## src/rtl/ps2_host_tx.sv

```systemverilog
// ps2_host_tx: PS/2 host-to-device command transmitter with bus request, ACK check and timeout
module ps2_host_tx #(
   parameter int INHIBIT_CYCLES = 12000,
   parameter int SETUP_CYCLES   = 200,
   parameter int TIMEOUT_CYCLES = 2000000
) (
   input  logic       clk,
   input  logic       reset,
   input  logic [7:0] tx_data,
   input  logic       tx_valid,
   output logic       tx_ready,
   input  logic       ps2_clk_in,
   input  logic       ps2_data_in,
   output logic       ps2_clk_oe,
   output logic       ps2_data_oe,
   output logic       rx_block,
   output logic       done,
   output logic       ack_err,
   output logic       timeout_err
);
   localparam int PMAX = INHIBIT_CYCLES > SETUP_CYCLES ? INHIBIT_CYCLES : SETUP_CYCLES;
   localparam int PW = $clog2(PMAX + 1);
   localparam int TW = $clog2(TIMEOUT_CYCLES + 1);

   typedef enum logic [2:0] {IDLE, INHIBIT, REQUEST, SEND, ACK, WAIT_IDLE, DONE} state_t;

   state_t        state, state_n;
   logic [1:0]    clk_sync, data_sync;
   logic          clk_prev;
   logic          fall;
   logic [PW-1:0] phase_cnt, phase_cnt_n;
   logic [TW-1:0] tmo_cnt, tmo_cnt_n, tmo_inc;
   logic          tmo_hit;
   logic [9:0]    shift, shift_n;
   logic [3:0]    edge_cnt, edge_cnt_n;
   logic          ack_bit, ack_bit_n;
   logic          data_oe_n, done_n, ack_err_n, timeout_err_n;

   // two-flop synchronizers on both lines plus one history stage for clock falling-edge detection
   always_ff @(posedge clk or posedge reset)
      if (reset) begin
         clk_sync  <= 2'b11;
         data_sync <= 2'b11;
         clk_prev  <= 1'b1;
      end else begin
         clk_sync  <= {clk_sync[0], ps2_clk_in};
         data_sync <= {data_sync[0], ps2_data_in};
         clk_prev  <= clk_sync[1];
      end

   assign fall    = clk_prev & ~clk_sync[1];
   assign tmo_hit = tmo_cnt == TW'(TIMEOUT_CYCLES);
   assign tmo_inc = tmo_hit ? tmo_cnt : tmo_cnt + 1'b1;

   // next-state and next-output logic; a device edge always beats the timeout terminal count
   always_comb begin
      state_n       = state;
      phase_cnt_n   = phase_cnt;
      tmo_cnt_n     = tmo_cnt;
      shift_n       = shift;
      edge_cnt_n    = edge_cnt;
      ack_bit_n     = ack_bit;
      data_oe_n     = ps2_data_oe;
      done_n        = 1'b0;
      ack_err_n     = 1'b0;
      timeout_err_n = 1'b0;
      case (state)
         IDLE:
            if (tx_valid & tx_ready) begin
               state_n     = INHIBIT;
               phase_cnt_n = '0;
               shift_n     = {1'b1, ~^tx_data, tx_data};
            end
         INHIBIT:
            if (phase_cnt == PW'(INHIBIT_CYCLES - 1)) begin
               state_n     = REQUEST;
               phase_cnt_n = '0;
               data_oe_n   = 1'b1;
            end else
               phase_cnt_n = phase_cnt + 1'b1;
         REQUEST:
            if (phase_cnt == PW'(SETUP_CYCLES - 1)) begin
               state_n    = SEND;
               tmo_cnt_n  = '0;
               edge_cnt_n = '0;
            end else
               phase_cnt_n = phase_cnt + 1'b1;
         SEND:
            if (fall) begin
               tmo_cnt_n  = '0;
               data_oe_n  = ~shift[0];
               shift_n    = {1'b1, shift[9:1]};
               edge_cnt_n = edge_cnt + 1'b1;
               state_n    = edge_cnt == 4'd9 ? ACK : SEND;
            end else if (tmo_hit) begin
               state_n       = IDLE;
               data_oe_n     = 1'b0;
               timeout_err_n = 1'b1;
            end else
               tmo_cnt_n = tmo_inc;
         ACK:
            if (fall) begin
               tmo_cnt_n = '0;
               ack_bit_n = data_sync[1];
               state_n   = WAIT_IDLE;
            end else if (tmo_hit) begin
               state_n       = IDLE;
               timeout_err_n = 1'b1;
            end else
               tmo_cnt_n = tmo_inc;
         WAIT_IDLE:
            if (clk_sync[1] & data_sync[1]) begin
               state_n   = DONE;
               done_n    = 1'b1;
               ack_err_n = ack_bit;
            end else if (fall)
               tmo_cnt_n = '0;
            else if (tmo_hit) begin
               state_n       = IDLE;
               timeout_err_n = 1'b1;
            end else
               tmo_cnt_n = tmo_inc;
         DONE:
            state_n = IDLE;
         default:
            state_n = IDLE;
      endcase
      data_oe_n = data_oe_n & (state_n == REQUEST || state_n == SEND);
   end

   // state, datapath and registered outputs; reset releases both lines immediately
   always_ff @(posedge clk or posedge reset)
      if (reset) begin
         state       <= IDLE;
         phase_cnt   <= '0;
         tmo_cnt     <= '0;
         shift       <= '0;
         edge_cnt    <= '0;
         ack_bit     <= 1'b0;
         tx_ready    <= 1'b1;
         rx_block    <= 1'b0;
         ps2_clk_oe  <= 1'b0;
         ps2_data_oe <= 1'b0;
         done        <= 1'b0;
         ack_err     <= 1'b0;
         timeout_err <= 1'b0;
      end else begin
         state       <= state_n;
         phase_cnt   <= phase_cnt_n;
         tmo_cnt     <= tmo_cnt_n;
         shift       <= shift_n;
         edge_cnt    <= edge_cnt_n;
         ack_bit     <= ack_bit_n;
         tx_ready    <= state_n == IDLE;
         rx_block    <= state_n != IDLE;
         ps2_clk_oe  <= state_n == INHIBIT || state_n == REQUEST;
         ps2_data_oe <= data_oe_n;
         done        <= done_n;
         ack_err     <= ack_err_n;
         timeout_err <= timeout_err_n;
      end
endmodule

```

## config.mk

```make
export PLATFORM = asap7
export DESIGN_NAME = ps2_host_tx
export DESIGN_NICKNAME = d
export VERILOG_FILES = /design/src/rtl/ps2_host_tx.sv
export SDC_FILE = /design/constraint.sdc
export NUM_CORES = 1
export LEC_CHECK = 0
export BUFFER_PORTS_ARGS = -buffer_cell BUFx4_ASAP7_75t_R
export CAP_MARGIN = 20
export CELL_PAD_IN_SITES_DETAIL_PLACEMENT = 1
export CELL_PAD_IN_SITES_GLOBAL_PLACEMENT = 1
export CORE_AREA = 1 1 11.1 11.3
export CORNER = TC
export DETAILED_ROUTE_END_ITERATION = 10
export DIE_AREA = 0 0 12.1 12.3
export PLACE_DENSITY_LB_ADDON = 0.1
export RECOVER_POWER = 100
export SETUP_SLACK_MARGIN = 50.0
export SLEW_MARGIN = 15
export SYNTH_ARGS = -nofsm -noshare
export SYNTH_HDL_FRONTEND = slang
export SYNTH_SLANG_ARGS = --single-unit
```

## constraint.sdc

```tcl
# times in ps, capacitances in fF
create_clock -name clk -period 1000 [get_ports clk]
set_input_delay 150 -clock clk [delete_from_list [all_inputs] [get_ports clk]]
set_output_delay 150 -clock clk [all_outputs]
set_load 0.5 [all_outputs]
```

# Word level (Yosys, flattened, before mapping)
# Index checks and enable logic that the tools add are counted.
dict set report totals {
  reg_bits 65
  latch_bits 0
  ram_bits 0
  rom_bits 0
  inputBits 13
  output_inout_bits 7
  elab_cells 95
  mem_count 0
}
dict set report classes {
  add_sub_neg 3
  mul 0
  div_mod_pow 0
  n_lt_le_gt_ge 0
  eq_ne 17
  n_shift 0
  n_mux 37
  bitwise_logic 6
  n_reduce_logical 16
}
# operator n
set ops {}
lappend ops {{2-to-1 mux 21 bit} 4}
lappend ops {{case mux 21 bit (3 select lines)} 1}
lappend ops {{2-to-1 mux 14 bit} 3}
lappend ops {{case mux 14 bit (3 select lines)} 1}
lappend ops {{2-to-1 mux 3 bit} 9}
lappend ops {{adder 21 x 1 -> 21 bit, second input constant} 1}
lappend ops {{== test 21 bit, second input constant} 1}
lappend ops {{2-to-1 mux 10 bit} 2}
lappend ops {{case mux 10 bit (2 select lines)} 1}
lappend ops {{case mux 3 bit (6 select lines)} 1}
lappend ops {{adder 14 x 1 -> 14 bit, second input constant} 1}
lappend ops {{== test 14 bit, second input constant} 1}
lappend ops {{== test 14 x 8 -> 1 bit, second input constant} 1}
lappend ops {{== test 3 x 2 -> 1 bit, second input constant} 4}
lappend ops {{AND reduction 3 bit} 4}
lappend ops {{2-to-1 mux 1 bit} 10}
lappend ops {{!= test 2 bit, second input constant} 5}
lappend ops {{nonzero test 3 bit} 3}
lappend ops {{2-to-1 mux 4 bit} 2}
lappend ops {{case mux 4 bit (2 select lines)} 1}
lappend ops {{XNOR reduction 8 bit} 1}
lappend ops {{== test 3 x 1 -> 1 bit, second input constant} 2}
lappend ops {{== test 3 bit, second input constant} 2}
lappend ops {{zero test 3 bit} 2}
lappend ops {{9 further kinds} 16}

# Longest topological paths before layout
# Gate-level depths: netlist of the first run.
dict set report logic_depth {
  word_depth 8
  ltp_mapped 8
  mapped_depth_nobuf 7
}

# Worst setup path before layout of the first run
# No wires, ideal clock.
dict set report synth_timing {
  path_kind {register -> register}
  start {reg phase_cnt[0]}
  end {reg rx_block}
  setup_time_ps 8.7
  arrival_ps 321.2
  t_required_ps 991.3
  slack_ps 670.1
  stages_incl_launch_ff 8
  n_path_buf 1
  period_less_slack_ps 329.9
  path_cell_list {DFFASRHQNx1 > OR3x2 > OR3x1 > OR4x1 > AND4x2 > OR4x1 > BUFx6f > OR3x2}
}
dict set report synth_between {
  elab_chain_len 4
  word_cells_on_any_way 6
}
# item line_no
set synth_rtl {}
lappend synth_rtl {{start, declared} 31} ;# logic [PW-1:0] phase_cnt, phase_cnt_n;
lappend synth_rtl {{start signal, assigned} 149} ;# phase_cnt <= phase_cnt_n;
lappend synth_rtl {{== test 14 x 8 -> 1 bit / == test 14 bit (equally long branches)} {82, 75}}
lappend synth_rtl {{2-to-1 mux 3 bit, on equally long branches} {82, 75}}
lappend synth_rtl {{case mux 3 bit (6 select lines) (*)} 67} ;# case (state)
lappend synth_rtl {{net state_n[0]} 27} ;# state_t state, state_n;
lappend synth_rtl {{nonzero test 3 bit (*)} 155} ;# rx_block <= state_n != IDLE;
lappend synth_rtl {{end signal, assigned} 141} ;# rx_block <= 1'b0;
lappend synth_rtl {{end signal, assigned} 155}
lappend synth_rtl {{end, declared} 16} ;# output logic rx_block,
# Mark *: on every way through the listed nets, which the timed path passes. The rest lies on a longest branch.
# A chain may end at the register's enable or synchronous reset.

# Final worst setup path of the first run
dict set report layout_timing {
  start {reg state[1]}
  end {reg tmo_cnt[5]}
}
dict set report layout_between {
  elab_chain_len 4
  word_cells_on_any_way 10
}
# item line_no
set layout_rtl {}
lappend layout_rtl {{start, declared} 27}
lappend layout_rtl {{start signal, assigned} 148} ;# state <= state_n;
lappend layout_rtl {{== test 3 bit / == test 3 x 2 -> 1 bit (equally long branches)} 67}
lappend layout_rtl {{OR reduction 2 bit (no source line)} -}
lappend layout_rtl {{nonzero test 3 bit (no source line)} -}
lappend layout_rtl {{AND reduction 3 bit (no source line)} -}
lappend layout_rtl {{end signal, assigned} 150} ;# tmo_cnt <= tmo_cnt_n;
lappend layout_rtl {{end, declared} 32} ;# logic [TW-1:0] tmo_cnt, tmo_cnt_n, tmo_inc;
# Parallel ways exist; a longest one is shown, timed or not.

==> flow_summary.json, run 1 <==
{
  "synth_cells": 371,
  "tns_ps": 0,
  "worst_slack_ps": 615,
  "clock-sinks": 65,
  "required_ps": 1046,
  "antennaDiodeCount": 0,
  "r2r_slack_ps": 615,
  "dpl-instance-area_um2": 59.7,
  "vdd_drop_max_mv": 0.816,
  "slowest_delay_ps": 83,
  "clkLatencyLatePin_ps": 64,
  "fin_area_um2": 61.5,
  "leakage_nw": 45.5,
  "ys_seq_area_share_pct": 45.8,
  "yosys.area.top_type": "DFFASRHQNx1",
  "hpwl_um": 751,
  "initial_core_util_pct": 53.6,
  "cts_tree": "built",
  "r2r-start": "state[1]$_DFF_PP0_",
  "ctsResizeCount": 0,
  "slew_headroom_pct": 7.07,
  "hp-start": "data_sync[0]$_DFF_PP1_",
  "crit_arrival_ps": 431,
  "crit_start": "state[1]$_DFF_PP0_",
  "cts_root_buffer": "BUFx2",
  "die_w_um": 12.1,
  "drt_wl_total_um": 1010,
  "crit_chain": "INVx1, NAND2x1, AO21x1, AND2x2, NAND2x1, AND3x1",
  "fp-row-count": 37,
  "drtIter0Drc": 102,
  "floorplan.die.height_um": 12.3,
  "grt.overflow.total": 0,
  "fin_crit_sh_pct": 38.5,
  "min_period_ps": 385,
  "hp-class": "reg2reg",
  "drv_cap": 0,
  "drtPass1Iterations": 3,
  "io_buffers": 19,
  "tightest_slew_ps": 297,
  "clockBufferDepth": 2,
  "crit_path_end_kind": "flip-flop",
  "setup.worst_path.start_class": "flip-flop",
  "clkTransAtPathRegs_ps": 29,
  "layout-drive-gt1-share_pct": 26.0,
  "synth.area.top_cells": "DFFASRHQNx1 46%, XNOR2x2 5.7%, AND3x1 4.6%, NAND2x1 4.6%, AND2x2 4.1%",
  "synthArstFlopShare_pct": 100,
  "crit_top_cell": "NAND2x1",
  "ios": 20,
  "ys_seq_elements": 65,
  "cts_setup_buffers": 0,
  "power_uw": 162,
  "whs_ps": 46.0,
  "post-place-ws_ps": 620,
  "core_um2": 100,
  "rsz0062_at_grt": "false",
  "syn_area_um2": 53.8,
  "area_growth_pct": 14.2,
  "hold_buffers": 0,
  "track_usage_pct": 8.64,
  "wl_per_cell_um": 1.89,
  "status": "complete, no violations",
  "drtAntennaViolNets": 0,
  "htree_levels": 3,
  "synthFlopType": "DFFASRHQNx1",
  "drv_slew": 0,
  "crit_slowest_cell": "DFFASRHQNx1",
  "crit_type": "reg2reg",
  "hold_viol": 0,
  "synth_warnings": 1,
  "setup_violations": 0,
  "dieArea_um2": 149,
  "via_per_inst": 6.82,
  "vias": 3624,
  "grt_max_degree": 66,
  "final_nets": 465,
  "drc": 0,
  "gp_congestion": 0.524,
  "cts_made_buffers": 9,
  "synth_top_area_share_pct": 45.8,
  "grt_pass1_vias": 3440,
  "skew_ps": 6.29,
  "avgSynthCellArea_um2": 0.145,
  "worstPathMaxFanout": 16,
  "synth_cell_types": 32,
  "grt_pass1_wl_um": 1660,
  "power_density_nw_per_um2": 2630,
  "max_freq_ghz": 2.60
}
-- metrics by stage --
stage,cells,utilization [%]
floorplan,435,-
global placement,515,59.5
detailed placement,515,59.5
CTS,531,61.3
global route,531,61.3
finish,531,61.3
-- layer usage --
metal  up-vias  wire length (um)  track usage (%)
M5           0                24             3.13
M2        2069               380             19.2
M1        1372                 -                -
M7           -                 0                0
M4          24                64             1.70
M6           0                 0                0
M3         159               537             18.2
-- report_power, final --
group | switching, mW | internal (mW)
Sequential | 0.00771 | 0.0616
Combinational | 0.0168 | 0.0177
Clock | 0.0261 | 0.0315
Total | 0.0507 | 0.111
-- cell usage in the layout, fill, tap and decap left out, types with 2 or more instances in the layout --
cell type	instances
AND2x2	25
AND3x1	28
AND4x1	18
AO21x1	19
AO31x2	2
AO32x1	2
AOI21x1	8
BUFx10	2
BUFx2	11
BUFx4	19
BUFx8	4
DFFASRHQNx1	65
INVx1	36
NAND2x1	28
NAND3x1	2
NOR2x1	21
NOR3x1	2
OA211x2	11
OA21x2	10
OAI21x1	12
OR2x2	10
OR3x1	15
OR4x1	10
OR5x1	4
TIEHIx1	65
XNOR2x2	19
XOR2x2	3
-- sequential cells by signal, indices dropped and copies added (netlist names), 2 cells and up --
register and count:
data_sync 2, edge_cnt 4, phase_cnt 14, tmo_cnt 21, state 3, clk_sync 2
shift 10
-- final timing paths --
check / endpoint / cells past startpoint
worst max-delay path: tmo_cnt[5]$_DFFE_PP0P_ / 6
worst min-delay path: data_sync[1]$_DFF_PP1_ / 1
worst max register to register: tmo_cnt[5]$_DFFE_PP0P_ / 6
worst min register to register: data_sync[1]$_DFF_PP1_ / 1
max in group asynchronous: clk_sync[0]$_DFF_PP1_ / 3
min in group asynchronous: tmo_cnt[15]$_DFFE_PP0P_ / 3
-- cells in the mapped netlist, drive strengths merged (8+ instances only) --
master,count
DFFASRHQN,65
AND2,25
NAND2,28
INV,36
OA211,11
OR3,16
OR4,10
AO21,19
AND4,19
BUF,14
OR2,10
XNOR2,19
OA21,10
AOI21,8
OAI21,12
NOR2,21
AND3,28
-- cell type report --
type | instances | area (um2)
clock buffer | 16 | 1.84
fill | 727 | 38.8
inverter | 36 | 1.57
multi-input combinational | 255 | 26.4
sequential | 65 | 24.6
tap | 74 | 2.16
tie | 65 | 2.84
timing repair buffer | 20 | 2.01
-- logic make-up after synthesis --
family / share of synthesized area [%]
AO/OA/AOI/OAI: 13.9
XOR/XNOR: 6.55
buffers and inverters: 5.01
flip-flops: 45.8
other: 0.0813
AND/OR/NAND/NOR: 28.7
-- worst max-delay path: cells and delay by family (launching register included) --
| kind | cells | cell delay (ps) |
|---|---|---|
| AOI/OAI and AO/OA | 1 | 64 |
| and+or+nand+nor | 4 | 175 |
| DFF | 1 | 83 |
| buffers and inverters | 1 | 40 |
No activity file was read; power rests on OpenSTA's default activity.
==> run 2: changes to the inputs <==
--- a/config.mk
+++ b/config.mk
@@ -5,14 +5,15 @@
 export SDC_FILE = /design/constraint.sdc
 export NUM_CORES = 1
 export LEC_CHECK = 0
+export ABC_AREA = 1
 export BUFFER_PORTS_ARGS = -buffer_cell BUFx4_ASAP7_75t_R
 export CAP_MARGIN = 20
 export CELL_PAD_IN_SITES_DETAIL_PLACEMENT = 1
 export CELL_PAD_IN_SITES_GLOBAL_PLACEMENT = 1
-export CORE_AREA = 1 1 11.1 11.3
+export CORE_AREA = 1 1 13.1 13.3
 export CORNER = TC
 export DETAILED_ROUTE_END_ITERATION = 10
-export DIE_AREA = 0 0 12.1 12.3
+export DIE_AREA = 0 0 14.1 14.3
 export PLACE_DENSITY_LB_ADDON = 0.1
 export RECOVER_POWER = 100
 export SETUP_SLACK_MARGIN = 50.0
==> constraint.sdc (replaced) <==
# times in ps, capacitances in fF
create_clock -name clk -period 335 [get_ports clk]
set_input_delay 50.25 -clock clk [delete_from_list [all_inputs] [get_ports clk]]
set_output_delay 50.25 -clock clk [all_outputs]
set_load 0.5 [all_outputs]
==> run 2 against run 1 <==
Against the previous run: final cell count up 42%; critical path depth increased by 6; register-to-register slack lost 590 ps; first-iteration DRC count is 32% lower; via count rose by 28%; clock skew decreased by 1.9 ps; combinational power shrank 10%; sequential share of layout area fell by 10 points; setup slack lost 590 ps; sequential power increased by 110%; critical endpoint is now tmo_cnt[17]$_DFFE_PP0P_; largest cell class unchanged; highest routed layer unchanged.
==> flow_summary.json, run 2 <==
{
  "status": "complete, no violations",
  "final_nets": 673,
  "wl_m2_um": 551,
  "vdd_drop_max_mv": 1.29,
  "clkLatencyLatePin_ps": 64,
  "tightest_slew_ps": 264,
  "die_w_um": 14.1,
  "wl_per_cell_um": 1.87,
  "crit_path_end_kind": "flip-flop",
  "cts_tree": "built",
  "drv_slew": 0,
  "gp_congestion": 0.534,
  "cts_root_buffer": "BUFx4",
  "fp-row-count": 45,
  "clkTransAtPathRegs_ps": 21,
  "antennaDiodeCount": 0,
  "crit_arrival_ps": 357,
  "drt_wl_total_um": 1420,
  "fin_cells": 755,
  "max_freq_ghz": 3.20,
  "fillers": 1091,
  "worstPathMaxFanout": 6,
  "synth_cells": 485,
  "io_buffers": 19,
  "vias": 4637,
  "cts_made_buffers": 9,
  "required_ps": 380,
  "area_growth_pct": 27.5,
  "top_register": "tmo_cnt",
  "hold_path_depth": 2,
  "multi_input_area_um2": 35.9,
  "track_usage_pct": 9.09,
  "grt.overflow.total": 0,
  "drv_cap": 0,
  "syn_area_um2": 64.4,
  "synth.cells.most_frequent": "75 x NOR2x1, 65 x DFFASRHQNx1, 62 x INVx1",
  "synthFlopType": "DFFASRHQNx1",
  "yosys.area.top_type": "DFFASRHQNx1",
  "synth_top_area_share_pct": 38.3,
  "initial_core_util_pct": 44.0,
  "synth_cell_types": 32,
  "r2r_cells": 12,
  "slew_headroom_pct": 17.6,
  "min_period_ps": 312,
  "layout_common_cells": "72 x NOR2x1, 65 x DFFASRHQNx1, 65 x TIEHIx1",
  "ys_seq_elements": 65,
  "drtAntennaViolNets": 0,
  "drtPass1Iterations": 3,
  "ys_seq_area_share_pct": 38.3,
  "via_per_inst": 6.14,
  "clockBufferDepth": 2,
  "grt_max_degree": 28,
  "core_um2": 146,
  "grt_pass1_vias": 4695,
  "synthArstFlopShare_pct": 100,
  "wl_m3_um": 765,
  "fin_area_um2": 82.1,
  "m4_length_um": 59,
  "htree_levels": 3,
  "final_common_cell": "NOR2x1",
  "ios": 20,
  "hp-class": "in2reg",
  "setup_violations": 0,
  "tns_ps": 0,
  "top_regs": "tmo_cnt: 21 flops, phase_cnt: 14 flops, shift: 10 flops",
  "avgSynthCellArea_um2": 0.133,
  "synth.area.top_cells": "DFFASRHQNx1 38%, NOR2x1 10%, NAND2x1 7.3%, AO21x1 4.6%, OAI21x1 4.5%",
  "dieArea_um2": 202,
  "drc": 0,
  "power_uw": 356,
  "dpl-instance-area_um2": 74.1,
  "grt_pass1_wl_um": 2310,
  "power_density_nw_per_um2": 4330,
  "register_area_um2": 24.6,
  "drtIter0Drc": 69,
  "synth_warnings": 1,
  "hpwl_um": 1020,
  "skew_ps": 4.41,
  "leakage_nw": 80.5,
  "largest_reg_flops": 21,
  "dp.cells": 683,
  "hold_viol": 0,
  "rsz0062_at_grt": "true",
  "clock-sinks": 65,
  "fin_crit_sh_pct": 93.2,
  "crit_type": "reg2reg",
  "yosysMostFrequentCell": "NOR2x1",
  "setup.worst_path.start_class": "flip-flop",
  "layout-drive-gt1-share_pct": 32.5,
  "floorplan.die.height_um": 14.3
}
-- run 2: cell count changes after synthesis, moves of 7 or more --
cell	delta
XOR2x2	+15
INVx1	+26
OR4x1	-7
NAND2x1	+26
NOR2x1	+54
OAI22x1	+7
OAI21x1	+13
XNOR2x2	-15
OA211x2	-11
AND4x1	-11
AO21x1	+15
OR2x2	-8
NOR3x1	+7
OR3x1	-7
-- run 2: timing repair --
action,CTS,global route
hold endpoints to repair,2,0
resized for setup,34,13
setup buffers,36,13
pin swaps,15,15
hold buffers,2,0
endpoints found under the setup margin,49,47
cloned,5,0
-- run 2: final timing paths --
kind,slack (ps),start,endpoint
max reg2reg,23,state[2]$_DFF_PP0_,tmo_cnt[17]$_DFFE_PP0P_
max in group asynchronous,147,reset,ack_bit$_DFFE_PP0P_
min in group asynchronous,56,reset,timeout_err$_DFF_PP0_
min reg2reg,47,data_sync[0]$_DFF_PP1_,data_sync[1]$_DFF_PP1_
max,23,state[2]$_DFF_PP0_,tmo_cnt[17]$_DFFE_PP0P_
min,10,ps2_data_in,data_sync[0]$_DFF_PP1_
-- run 2: final cells by class --
| type | instances | share of cell area, % |
|---|---|---|
| tie | 65 | 3.46 |
| timing repair buffer | 110 | 13.0 |
| timing repair inverter | 1 | 0.142 |
| clock inverter | 3 | 0.319 |
| tap | 90 | 3.19 |
| inverter | 70 | 4.21 |
| clock buffer | 13 | 1.97 |
| sequential | 65 | 30.0 |
| multi-input combinational | 338 | 43.8 |
-- run 2: worst max-delay path, cell delays in order, from the launching register on --
cell,delay (ps)
DFFASRHQNx1,82
INVx3,16
NAND2x1,22
INVx3,11
NAND2x1,16
NOR2x2,14
AOI21x1,20
NAND2x2,15
NOR2x2,22
BUFx6f,27
INVx6,10
BUFx2,21
OAI21x1,12
-- run 2: where the power goes --
group          switching (mW)  internal, mW  total (mW)
combinational          0.0186        0.0124      0.0310
sequential           0.000292         0.145       0.145
clock                  0.0878        0.0919       0.180
-- run 2: cells by family (layout without fill, tap and decap cells) --
group / Yosys count / in the layout / share of synthesized area, %
compound gates: 91 / 91 / 15.1
xor+xnor: 22 / 22 / 5.48
flops: 65 / 65 / 38.3
simple gates: 223 / 225 / 33.8
other cells: 1 / 65 / 0.0679
buf+inv: 83 / 197 / 7.29
-- run 2: metrics by stage --
stage | util, % | worst slack, ps | hold WS [ps]
2_1_floorplan | - | 25.0 | 39.9
3_3_place_gp | 50.7 | 11.9 | 47.0
3_5_place_dp | 50.7 | 6.04 | 47.6
4_1_cts | 55.6 | 33.3 | 6.73
5_1_grt | 56.1 | 12.4 | 4.51
6_report | 56.1 | 22.9 | 9.96
-- run 2: metal layers --
| metal | GRT usage (%) | part of all wire, % |
|---|---|---|
| M6 | 0 | 0 |
| M5 | 2.83 | 2.7 |
| M7 | 0 | 0 |
| M3 | 19.6 | 54 |
| M2 | 19.8 | 39 |
| M4 | 1.66 | 4.2 |
